### src/rtl/uart_rx_pkg.sv
// Shared types and helpers for the configurable UART receive path.
package uart_rx_pkg;

  typedef enum logic [2:0] {
    IDLE,
    START,
    DATA,
    PARITY,
    STOP
  } state_t;

  localparam int unsigned MIN_DATA_LEN = 5;

  function automatic logic maj3(input logic a, input logic b, input logic c);
    return (a & b) | (a & c) | (b & c);
  endfunction

endpackage

### src/rtl/uart_rx_sampler.sv
// Per-bit oversampling counter with three centred samples and majority vote.
module uart_rx_sampler
  import uart_rx_pkg::*;
#(
  parameter int unsigned PRESC_W = 6
) (
  input  logic               clk,
  input  logic               rst,
  input  logic               rxs,
  input  logic               start,
  input  logic               active,
  input  logic               clear,
  input  logic [PRESC_W-1:0] prescale,
  output logic               samp_last,
  output logic               bit_end,
  output logic               bit_val
);

  localparam logic [PRESC_W-1:0] ONE = PRESC_W'(1);

  logic [PRESC_W-1:0] edge_cnt_q, edge_cnt_d;
  logic [PRESC_W-1:0] half;
  logic [1:0]         samp_q, samp_d;

  assign half      = prescale >> 1;
  assign samp_last = active && (edge_cnt_q == half + ONE);
  assign bit_end   = active && (edge_cnt_q == prescale - ONE);
  // Third sample is the live line value, so the vote is ready at half+1.
  assign bit_val   = maj3(samp_q[0], samp_q[1], rxs);

  always_comb begin
    samp_d = samp_q;
    if (active && (edge_cnt_q == half - ONE)) samp_d[0] = rxs;
    if (active && (edge_cnt_q == half))       samp_d[1] = rxs;

    if (start)                 edge_cnt_d = ONE;
    else if (active && !clear) edge_cnt_d = bit_end ? '0 : edge_cnt_q + ONE;
    else                       edge_cnt_d = '0;
  end

  always_ff @(posedge clk or posedge rst) begin
    if (rst) begin
      edge_cnt_q <= '0;
      samp_q     <= '0;
    end else begin
      edge_cnt_q <= edge_cnt_d;
      samp_q     <= samp_d;
    end
  end

endmodule

### src/rtl/uart_rx_gen.sv
// Runtime-configurable UART receiver: frame FSM, shifter, parity and output register.
module uart_rx_gen
  import uart_rx_pkg::*;
#(
  parameter int unsigned MAX_DATA_W = 9,
  parameter int unsigned PRESC_W    = 6
) (
  input  logic                  clk,
  input  logic                  rst,
  input  logic                  rx_in,
  input  logic [PRESC_W-1:0]    prescale,
  input  logic [3:0]            data_len,
  input  logic                  par_en,
  input  logic                  par_typ,
  input  logic                  stop2,
  output logic [MAX_DATA_W-1:0] out_data,
  output logic                  out_valid,
  input  logic                  out_ready,
  output logic                  par_err,
  output logic                  frm_err,
  output logic                  brk_det,
  output logic                  ovr_err
);

  localparam logic [3:0] MIN_LEN = 4'(MIN_DATA_LEN);
  localparam logic [3:0] MAX_LEN = 4'(MAX_DATA_W);

  logic [1:0]            sync_q, sync_d;
  state_t                state_q, state_d;
  logic [3:0]            bit_cnt_q, bit_cnt_d;
  logic [PRESC_W-1:0]    presc_q, presc_d;
  logic [3:0]            len_q, len_d, len_clamped;
  logic                  par_en_q, par_en_d, par_typ_q, par_typ_d, stop2_q, stop2_d;
  logic [MAX_DATA_W-1:0] shreg_q, shreg_d;
  logic                  par_acc_q, par_acc_d, par_bad_q, par_bad_d;
  logic                  frm_q, frm_d, brk_q, brk_d;
  logic [MAX_DATA_W-1:0] out_data_q, out_data_d;
  logic                  out_valid_q, out_valid_d, par_err_q, par_err_d;
  logic                  frm_err_q, frm_err_d, brk_det_q, brk_det_d, ovr_q, ovr_d;

  logic rxs, start, done, glitch, samp_last, bit_end, bit_val;

  assign rxs   = sync_q[1];
  assign start = (state_q == IDLE) && !rxs;

  uart_rx_sampler #(.PRESC_W(PRESC_W)) u_sampler (
    .clk       (clk),
    .rst       (rst),
    .rxs       (rxs),
    .start     (start),
    .active    (state_q != IDLE),
    .clear     (done | glitch),
    .prescale  (presc_q),
    .samp_last (samp_last),
    .bit_end   (bit_end),
    .bit_val   (bit_val)
  );

  always_comb begin
    if (data_len < MIN_LEN)      len_clamped = MIN_LEN;
    else if (data_len > MAX_LEN) len_clamped = MAX_LEN;
    else                         len_clamped = data_len;
  end

  always_comb begin
    sync_d      = {sync_q[0], rx_in};
    state_d     = state_q;
    bit_cnt_d   = bit_cnt_q;
    presc_d     = presc_q;
    len_d       = len_q;
    par_en_d    = par_en_q;
    par_typ_d   = par_typ_q;
    stop2_d     = stop2_q;
    shreg_d     = shreg_q;
    par_acc_d   = par_acc_q;
    par_bad_d   = par_bad_q;
    frm_d       = frm_q;
    brk_d       = brk_q;
    out_data_d  = out_data_q;
    out_valid_d = out_valid_q;
    par_err_d   = par_err_q;
    frm_err_d   = frm_err_q;
    brk_det_d   = brk_det_q;
    ovr_d       = 1'b0;
    done        = 1'b0;
    glitch      = 1'b0;

    case (state_q)
      IDLE: begin
        if (!rxs) begin
          state_d   = START;
          bit_cnt_d = '0;
          presc_d   = prescale;
          len_d     = len_clamped;
          par_en_d  = par_en;
          par_typ_d = par_typ;
          stop2_d   = stop2;
          shreg_d   = '0;
          par_acc_d = 1'b0;
          par_bad_d = 1'b0;
          frm_d     = 1'b0;
          brk_d     = 1'b1;
        end
      end
      START: begin
        if (samp_last && bit_val) begin
          glitch  = 1'b1;
          state_d = IDLE;
        end else if (bit_end) begin
          state_d = DATA;
        end
      end
      DATA: begin
        if (samp_last) begin
          for (int unsigned i = 0; i < MAX_DATA_W; i++)
            if (bit_cnt_q == 4'(i)) shreg_d[i] = bit_val;
          par_acc_d = par_acc_q ^ bit_val;
          brk_d     = brk_q & ~bit_val;
        end
        if (bit_end) begin
          if (bit_cnt_q == len_q - 4'd1) begin
            bit_cnt_d = '0;
            state_d   = par_en_q ? PARITY : STOP;
          end else begin
            bit_cnt_d = bit_cnt_q + 4'd1;
          end
        end
      end
      PARITY: begin
        if (samp_last) begin
          par_bad_d = bit_val ^ par_acc_q ^ par_typ_q;
          brk_d     = brk_q & ~bit_val;
        end
        if (bit_end) begin
          bit_cnt_d = '0;
          state_d   = STOP;
        end
      end
      STOP: begin
        if (samp_last) begin
          frm_d = frm_q | ~bit_val;
          brk_d = brk_q & ~bit_val;
          if (!stop2_q || (bit_cnt_q == 4'd1)) begin
            done    = 1'b1;
            state_d = IDLE;
          end
        end
        if (bit_end && !done) bit_cnt_d = 4'd1;
      end
      default: state_d = IDLE;
    endcase

    if (done && (!out_valid_q || out_ready)) begin
      out_data_d  = shreg_q;
      par_err_d   = par_bad_q;
      frm_err_d   = frm_d;
      brk_det_d   = brk_d;
      out_valid_d = 1'b1;
    end else if (done) begin
      ovr_d = 1'b1;
    end else if (out_valid_q && out_ready) begin
      out_valid_d = 1'b0;
    end
  end

  always_ff @(posedge clk or posedge rst) begin
    if (rst) begin
      sync_q      <= '1;
      state_q     <= IDLE;
      bit_cnt_q   <= '0;
      presc_q     <= '0;
      len_q       <= '0;
      par_en_q    <= 1'b0;
      par_typ_q   <= 1'b0;
      stop2_q     <= 1'b0;
      shreg_q     <= '0;
      par_acc_q   <= 1'b0;
      par_bad_q   <= 1'b0;
      frm_q       <= 1'b0;
      brk_q       <= 1'b0;
      out_data_q  <= '0;
      out_valid_q <= 1'b0;
      par_err_q   <= 1'b0;
      frm_err_q   <= 1'b0;
      brk_det_q   <= 1'b0;
      ovr_q       <= 1'b0;
    end else begin
      sync_q      <= sync_d;
      state_q     <= state_d;
      bit_cnt_q   <= bit_cnt_d;
      presc_q     <= presc_d;
      len_q       <= len_d;
      par_en_q    <= par_en_d;
      par_typ_q   <= par_typ_d;
      stop2_q     <= stop2_d;
      shreg_q     <= shreg_d;
      par_acc_q   <= par_acc_d;
      par_bad_q   <= par_bad_d;
      frm_q       <= frm_d;
      brk_q       <= brk_d;
      out_data_q  <= out_data_d;
      out_valid_q <= out_valid_d;
      par_err_q   <= par_err_d;
      frm_err_q   <= frm_err_d;
      brk_det_q   <= brk_det_d;
      ovr_q       <= ovr_d;
    end
  end

  assign out_data  = out_data_q;
  assign out_valid = out_valid_q;
  assign par_err   = par_err_q;
  assign frm_err   = frm_err_q;
  assign brk_det   = brk_det_q;
  assign ovr_err   = ovr_q;

endmodule
### config.mk
export PLATFORM = asap7
export DESIGN_NAME = uart_rx_gen
export DESIGN_NICKNAME = d
export VERILOG_FILES = /design/src/rtl/uart_rx_pkg.sv /design/src/rtl/uart_rx_sampler.sv /design/src/rtl/uart_rx_gen.sv
export SDC_FILE = /design/constraint.sdc
export NUM_CORES = 1
export LEC_CHECK = 0
export BUFFER_PORTS_ARGS = -buffer_cell BUFx4_ASAP7_75t_R
export CAP_MARGIN = 10
export CORE_ASPECT_RATIO = 0.9
export CORE_MARGIN = 3
export CORE_UTILIZATION = 55
export CORNER = BC
export DETAILED_ROUTE_END_ITERATION = 10
export PLACE_DENSITY = 0.76
export SLEW_MARGIN = 25
export SYNTH_ARGS = -nofsm -noshare
export SYNTH_HDL_FRONTEND = slang
export SYNTH_SLANG_ARGS = --single-unit
### constraint.sdc
# times in ps, capacitances in fF
create_clock -name clk -period 650 [get_ports clk]
set_input_delay 97.5 -clock clk [delete_from_list [all_inputs] [get_ports clk]]
set_output_delay 97.5 -clock clk [all_outputs]
set_load 5 [all_outputs]
==> results of run 1 <==
## cell usage after synthesis, drive strengths merged (2+ instances only)
library cell  number
AOI21             19
OR3               21
XOR2              11
OAI21             13
NOR2              11
AND4               2
AND3              15
OR2                4
AO221              2
OA21              29
NOR3               3
OR4                6
AND2              29
OR5                9
XNOR2             12
OA211              3
AO21              23
BUF               26
DFFASRHQN         57
NAND2             30
INV               43
AO32               4
## cells by family (layout without fill, tap and decap cells)
logic type      Yosys count  in the layout
simple gates            131            131
fa+ha+maj                 1              1
xor+xnor                 23             23
flops                    57             57
other cells               1             57
buf+inv                  69             90
compound gates           97             97
## flip-flops by register name, summed over array words and instances (netlist names), 2 cells and up
register / cells
len_q: 4
shreg_q: 9
presc_q: 6
u_sampler.edge_cnt_q: 6
state_q: 3
bit_cnt_q: 4
u_sampler.samp_q: 2
out_data: 9
sync_q: 2
## cells in the final DEF (no fill, tap or decap), types with 2 or more instances in the layout
cell type,count
OR4x1,6
NAND2x1,30
AOI21x1,19
XOR2x2,11
AND2x2,29
AND3x1,14
NOR2x1,10
BUFx2,10
XNOR2x2,11
AO32x1,3
BUFx12,3
NOR3x1,3
INVx1,42
INVx3,2
OR3x1,21
AND4x1,2
OA21x2,29
OA211x2,3
BUFx4,30
OR5x1,9
OAI21x1,13
TIEHIx1,57
OR2x2,4
AO21x1,21
AO21x2,2
DFFASRHQNx1,57
## power by group through the flow
stage,logic (W),clock network (W),registers [W]
after floorplan,0.000431,0,0.000206
after global placement,0.000414,0,0.000242
after detailed placement,0.000418,0,0.000243
after CTS,0.000419,0.000105,0.000239
after global routing,0.000438,0.000109,0.000244
final,0.000420,0.000104,0.000240
## layout make-up
cell class              instances  area share
multi-input cells             252       0.448
flip-flops and latches         57       0.364
repair buffers                 31      0.0531
tie cells                      57      0.0420
well taps                      66      0.0325
inverters                      43      0.0320
clock buffers                  13      0.0241
clock inverters                 3     0.00393
## path summary, 6_finish.rpt
kind | from | to | slack (ps) | depth (start not counted)
worst max-delay path | presc_q[2] | bit_cnt_q[1] | 364 | 7
worst min-delay path | sync_q[0] | sync_q[1] | 32 | 1
worst max register to register | presc_q[2] | bit_cnt_q[1] | 364 | 7
worst min register to register | sync_q[0] | sync_q[1] | 32 | 1
max in group asynchronous | rst | sync_q[0] | 471 | 3
min in group asynchronous | rst | brk_q | 81 | 2
## metrics by stage
stage	cells	power, W	hold slack (ps)	instance area, um^2	setup slack (ps)
5_1_grt	522	0.000791	32.3	59.3	358
3_3_place_gp	506	0.000656	31.2	57.6	377
3_5_place_dp	506	0.000662	31.5	57.6	372
4_1_cts	522	0.000764	31.6	59.3	367
2_1_floorplan	435	0.000637	30.8	54.7	396
6_report	522	0.000763	31.7	59.3	364
## per-layer routing
| layer | global-route usage | vias to the layer above | share of wire |
|---|---|---|---|
| M1 | - | 1358 | - |
| M2 | 0.112 | 1870 | 0.42 |
| M3 | 0.0793 | 170 | 0.44 |
| M4 | 0.0210 | 13 | 0.13 |
| M5 | 0.00906 | 0 | 0.013 |
| M6 | 0 | 0 | 0 |
| M7 | 0 | - | 0 |
==> impl_metrics.toml, run 1 <==
[run_status]
status = "finished, final reports clean"

[final_layout]
nets = 468
antenna_cells = 0
seq_area_um2 = 21.6
multi_input_area_um2 = 26.6
syn_to_final_growth_pct = 13.5
drive_gt1_frac = 0.314
fillers = 507
utilization = 0.652

[cts]
tritoncts = "built"
path_clk_slew_ps = 23
root_buffer = "BUFx2"
clk_latency_ps = 44
cts_buffer_depth = 2
cts_htree_levels = 3
postCtsHoldBufs = 0
cts_num_sinks = 57
ctsResizeCount = 0
cts_inserted_buffers = 9
cts_setup_buffers = 0

[detailed_routing]
num_vias = 3411
drc = 0
drtIter0Drc = 94
ant_nets = 0
m3_length_um = 396
dr.pass1.iters = 4
viasPerCell = 6.53
wl_per_cell_um = 1.74
routed_wl_um = 910
wl_m2_um = 386
dr_wl_m4_um = 115

[synth]
synth_top_area_cell = "DFFASRHQNx1"
yosysSeqAreaShare = 0.414
synthCells = 379
yosysTopAreaCellShare = 0.414
synth-main-ff-cell = "DFFASRHQNx1"
synthAdderAreaFrac = 0.00251
yosysWarnings = 1
synthArstFlopShare = 1.00
yosys.area_share.simple = 0.234
synth_compound_area_frac = 0.202
synthTopCellsByArea = "DFFASRHQNx1, OA21x2, NAND2x1"
synthXorXnorAreaFrac = 0.0709
netlist_area_um2 = 52.2
ys_ff_latch = 57
synth_cell_types = 37
synth_comb_area_leader = "simple AND/OR/NAND/NOR gates"
syn_area_per_cell_um2 = 0.138

[floorplanning]
core_area_um2 = 90.9
die_h_um = 15.2
start_util = 0.574
die_w_um = 16.3
rows = 33
num_io_pins = 31
die_area_um2 = 248

[flow_run]
drv_cap = 0

[global_route]
grt_max_degree = 40
first_global_vias = 3079
grt_pass1_wl_um = 1500
gr-total-overflow = 0
grt.total_usage = 0.0453

[setup_path]
path_common_cell = "OR3x1"
endpoint_kind = "flop"
critPathSlowestCell = "DFFASRHQNx1"
critPathBufInv = 0
slowest_delay_ps = 71
path_cells = "OR4x1, OR3x1, AO221x2, OR3x1, OA211x2, NAND2x1, AO32x2"
crit_type = "reg2reg"
crit_family = "simple AND/OR/NAND/NOR gates"
startpoint_type = "flop"
required_ps = 680
worstPathMaxFanout = 10
worstPathArrival_ps = 316

[placement]
portBuffers = 30
dp_hpwl_um = 714
globalplace.congestion = 0.563

[pwr]
combinationalPowerShare = 0.550
seqPwrFrac = 0.314
power-per-cell-area_nw_per_um2 = 12900
cell_internal_pwr_w = 0.000452
pwr-share-clk = 0.136
vdd_drop_max_uv = 3180
p_sw_w = 0.000311
p_leak_nw = 32.9
p_sw_frac = 0.407

[timing]
rsz0062_at_grt = "false"
hold_violations = 0
max_freq_ghz = 3.50
slew_headroom = 0.590
drv_slew = 0
setup_tns_ps = 0
finalClockSkew_ps = 4.06
worstMarginPinSlew_ps = 131
min_period_over_period = 0.439
finalSetupViolCount = 0
period_minus_slack_ps = 286

[min_path]
hold_class = "reg2reg"
(Power assumes the default switching activity.)
==> inputs of run 2 (changes only) <==
Clock period 650 ps to 277 ps, I/O delays scaled along.
==> run 2 against run 1 <==
  * Global-route usage rose by 0.33 points
  * Hold slack got worse by 21 ps
  * Sequential share of layout area fell by 1.4 points
  * Total power is 140% higher
  * Critical endpoint unchanged
  * Largest cell class unchanged
==> impl_metrics.toml, run 2 (same netlist as run 1, synthesis figures left out) <==
[run_status]
status = "finished, final reports clean"

[final_layout]
nets = 495
drive_gt1_frac = 0.350
finalInstanceArea_um2 = 61.6
antenna_cells = 0
syn_to_final_growth_pct = 17.9
fin_cells = 549
fillers = 519
final_cell_mix = "DFFASRHQNx1, TIEHIx1, INVx1"

[flow_run]
drv_cap = 0

[setup_path]
required_ps = 308
reg2reg_slack_ps = 5
critPathSlowestCell = "DFFASRHQNx1"
regToRegStartpoint = "presc_q[2]"
path_cells = "OR4x1, OR3x1, AO221x2, OR3x1, OA211x2, NAND2x1, AO32x2"
slowest_delay_ps = 61
crit_start = "presc_q[2]"
worstPathMaxFanout = 7
crit_type = "reg2reg"
startpoint_type = "flop"
path_common_cell = "OR3x1"
crit_family = "simple AND/OR/NAND/NOR gates"
endpoint_kind = "flop"
worstPathArrival_ps = 304
critPathBufInv = 0

[timing]
setup_ws_ps = 4.64
slew_headroom = 0.679
finalClockSkew_ps = 4.10
hold_violations = 0
min_period_over_period = 0.983
worstMarginPinSlew_ps = 103
finalSetupViolCount = 0
whs_ps = 10.3
max_freq_ghz = 3.67
drv_slew = 0
setup_tns_ps = 0
period_minus_slack_ps = 272

[detailed_routing]
viasPerCell = 6.64
drtIter0Drc = 84
dr.pass1.iters = 6
routed_wl_um = 976
wl_per_cell_um = 1.78
drc = 0
ant_nets = 0
num_vias = 3644

[cts]
cts_buffer_depth = 2
tritoncts = "built"
ctsResizeCount = 0
cts_htree_levels = 3
root_buffer = "BUFx2"
path_clk_slew_ps = 23
cts_inserted_buffers = 9
clk_latency_ps = 45
cts_num_sinks = 57

[floorplanning]
rows = 33
die_w_um = 16.3
num_io_pins = 31
core_area_um2 = 90.9
die_h_um = 15.2
die_area_um2 = 248
start_util = 0.574

[global_route]
first_global_vias = 3305
gr-total-overflow = 0
grt.total_usage = 0.0486
grt_pass1_wl_um = 1620
grt_max_degree = 24

[placement]
dp_hpwl_um = 759
dp_worst_setup_slack_ps = 11.3
portBuffers = 30
globalplace.congestion = 0.557
dp.cells = 531
placed_cell_area_um2 = 59.9

[min_path]
hold_class = "in2reg"
worstHoldStart = "rx_in"

[pwr]
vdd_drop_max_uv = 8150
p_leak_nw = 35.2
power-per-cell-area_nw_per_um2 = 30000
## run 2: final timing paths
path                       cells past startpoint      endpoint
setup reg to reg                               7  bit_cnt_q[1]
hold reg to reg                                1     sync_q[1]
setup / recovery                               7  bit_cnt_q[1]
max in group asynchronous                      3     sync_q[0]
hold / removal                                 2     sync_q[0]
min in group asynchronous                      2     out_valid
## run 2: timing repair
| item | 4_1_cts | 5_1_grt |
|---|---|---|
| endpoints found under the hold margin | 1 | 0 |
| setup buffers | 0 | 1 |
| setup endpoints to repair | 0 | 1 |
| hold buffers | 1 | 0 |
## run 2: power breakdown
| part | internal (W) | switching (W) | leakage, nW |
|---|---|---|---|
| registers | 0.000404 | 0.0000998 | 6.52 |
| clock network | 0.000104 | 0.000128 | 1.17 |
| logic | 0.000582 | 0.000528 | 27.5 |
## run 2: layer usage
layer  track usage  vias to the layer above  wire length (um)
M7               0                        -                 0
M6               0                        0                 0
M5          0.0105                        0                12
M4          0.0238                       17               121
M3          0.0870                      215               435
M2           0.116                     2001               407
M1               -                     1411                 -
## run 2: worst register-to-register path, delay by kind of cell (launching register included)
family | cells | stage delay, ps
DFF | 1 | 61
AOI/OAI and AO/OA | 3 | 94
and+or+nand+nor | 4 | 104
## run 2: through the flow
| stage | utilization | power (W) |
|---|---|---|
| floorplan | - | 0.00149 |
| global placement | 0.658 | 0.00160 |
| detailed placement | 0.658 | 0.00161 |
| CTS | 0.676 | 0.00184 |
| global route | 0.677 | 0.00191 |
| finish | 0.677 | 0.00185 |
## run 2: cell type report
type                    instances  area [um^2]  share of cell area
multi-input cells             252         26.6               0.431
well taps                      66         1.92              0.0313
clock buffers                  11         1.12              0.0182
repair buffers                 58         5.55              0.0902
inverters                      43         1.88              0.0305
clock inverters                 5        0.437             0.00710
flip-flops and latches         57         21.6               0.351
tie cells                      57         2.49              0.0405
==> inputs of run 3 (changes only) <==
Settings changed: SYNTH_HIERARCHICAL from default to 1, SYNTH_MINIMUM_KEEP_SIZE from default to 0.
==> run 3 against run 2 <==
  * The flow now finishes with violations (setup timing)
  * Die area increased by 2.5%
  * Clock-buffer cell count decreased by 2
  * Global-route usage decreased by 0.19 points
  * Register-to-register slack got worse by 10 ps
  * Total power increased by 1.4%
  * Combinational power increased by 9%
  * Sequential share of layout area decreased by 1.3 points
  * Critical path depth increased by 4
  * Highest routed layer unchanged
==> impl_metrics.toml, run 3 <==
[cts]
cts_inserted_buffers = 9
cts_num_sinks = 57
clk_latency_ps = 46
path_clk_slew_ps = 25
cts_buffer_depth = 2
root_buffer = "BUFx2"
tritoncts = "built"
cts_htree_levels = 3

[synth]
synthTopCellsByArea = "DFFASRHQNx1, OA21x2, XNOR2x2"
synthArstFlopShare = 1.00
yosysWarnings = 33
synth_top_area_cell = "DFFASRHQNx1"
netlist_area_um2 = 54.4
synthCells = 387
ys_ff_latch = 57
yosysSeqAreaShare = 0.397
synth_commonest_cells = "DFFASRHQNx1, INVx1, OA21x2"
synth-main-ff-cell = "DFFASRHQNx1"
yosysMostFrequentCell = "DFFASRHQNx1"
syn_area_per_cell_um2 = 0.141
synth_cell_types = 45
yosysTopAreaCellShare = 0.397

[final_layout]
final_cell_mix = "DFFASRHQNx1, TIEHIx1, INVx1"
nets = 505
antenna_cells = 0
drive_gt1_frac = 0.381
syn_to_final_growth_pct = 17.7
utilization = 0.669

[detailed_routing]
viasPerCell = 6.55
maxUsedRoutingLayer = "M5"
wl_m2_um = 416
wl_per_cell_um = 1.75
num_vias = 3673
drtIter0Drc = 51
dr.pass1.iters = 4
dr_wl_m4_um = 105
m3_length_um = 440
drc = 0
ant_nets = 0
routed_wl_um = 981

[floorplanning]
die_w_um = 16.5
core_area_um2 = 95.7
num_io_pins = 31
start_util = 0.568
die_area_um2 = 254
die_h_um = 15.4
rows = 34

[timing]
period_minus_slack_ps = 283
setup_tns_ps = -20.1
drv_slew = 0
setup_ws_ps = -5.62
slew_headroom = 0.695
max_freq_ghz = 3.54
min_period_over_period = 1.02
finalSetupViolCount = 8
whs_ps = 10.3
rsz0062_at_grt = "true"
worstMarginPinSlew_ps = 97.7
hold_violations = 0
finalClockSkew_ps = 4.50

[setup_path]
required_ps = 319
worstPathMaxFanout = 11
endpoint_kind = "flop"
reg2reg_slack_ps = -6
startpoint_type = "flop"
worstPathArrival_ps = 325
crit_type = "reg2reg"

[flow_run]
drv_cap = 0

[placement]
dp_hpwl_um = 766
portBuffers = 30
globalplace.congestion = 0.564

[global_route]
first_global_vias = 3330
gr-total-overflow = 0
grt.total_usage = 0.0467
grt_max_degree = 36
grt_pass1_wl_um = 1590

[pwr]
power-per-cell-area_nw_per_um2 = 29300
vdd_drop_max_uv = 9000
p_leak_nw = 36.5

[run_status]
violations = "setup timing"
status = "finished with violations"

[min_path]
hold_class = "in2reg"
[run 3: final timing paths]
check	startpoint	endpoint	cells after the start
setup / recovery	presc_q[2]	bit_cnt_q[3]	11
hold / removal	rx_in	sync_q[0]	2
setup reg to reg	presc_q[2]	bit_cnt_q[3]	11
hold reg to reg	sync_q[0]	sync_q[1]	1
max in group asynchronous	rst	par_err	3
min in group asynchronous	rst	u_sampler/samp_q[0]	2
[run 3: cell families after synthesis]
logic type	share of synthesized area
AND/OR/NAND/NOR	0.239
AO/OA/AOI/OAI	0.197
buffers and inverters	0.0858
flip-flops	0.397
XOR/XNOR	0.0767
other	0.00161
adder cells (fa/ha/maj)	0.00241
[run 3: timing repair]
action	in CTS	in global routing
pin swaps	2	2
resized for setup	0	3
setup endpoints to repair	4	22
setup buffers	0	2
hold buffers	1	0
endpoints found under the hold margin	1	0
[run 3: metrics by stage]
| stage | power, W | area (um^2) | setup slack, ps | cells |
|---|---|---|---|---|
| 2_1_floorplan | 0.00156 | 57.4 | -18.3 | 442 |
| 3_3_place_gp | 0.00165 | 62.3 | 2.56 | 542 |
| 3_5_place_dp | 0.00167 | 62.3 | 0.445 | 542 |
| 4_1_cts | 0.00186 | 63.7 | -5.54 | 559 |
| 5_1_grt | 0.00194 | 64.0 | -12.2 | 561 |
| 6_report | 0.00187 | 64.0 | -5.62 | 561 |
[run 3: layout make-up]
type	count	area, um^2
Clock buffer	9	0.656
Tie cell	57	2.49
Sequential cell	57	21.6
Inverter	46	2.11
Fill cell	526	31.7
Timing Repair Buffer	62	6.02
Tap cell	68	1.98
Clock inverter	7	0.627
Multi-Input combinational cell	255	28.5
[run 3: routing by layer]
layer,global-route usage,up-vias
M4,0.0216,20
M3,0.0824,159
M5,0.0105,0
M2,0.115,2049
M7,0,-
M1,-,1445
M6,0,0
[run 3: power breakdown]
part | internal [W] | switching (W)
Clock | 0.0000613 | 0.000134
Sequential | 0.000383 | 0.0000851
Combinational | 0.000634 | 0.000575
Total | 0.00108 | 0.000794
[run 3: critical path, stage by stage, from the launching register on]
cell         delay (ps)
DFFASRHQNx1          42
INVx1                10
BUFx3                21
XNOR2x2              31
NAND2x1              10
AND3x1               18
AND4x2               30
INVx1                12
OR3x1                25
OA22x2               32
AND5x2               21
OR3x2                22
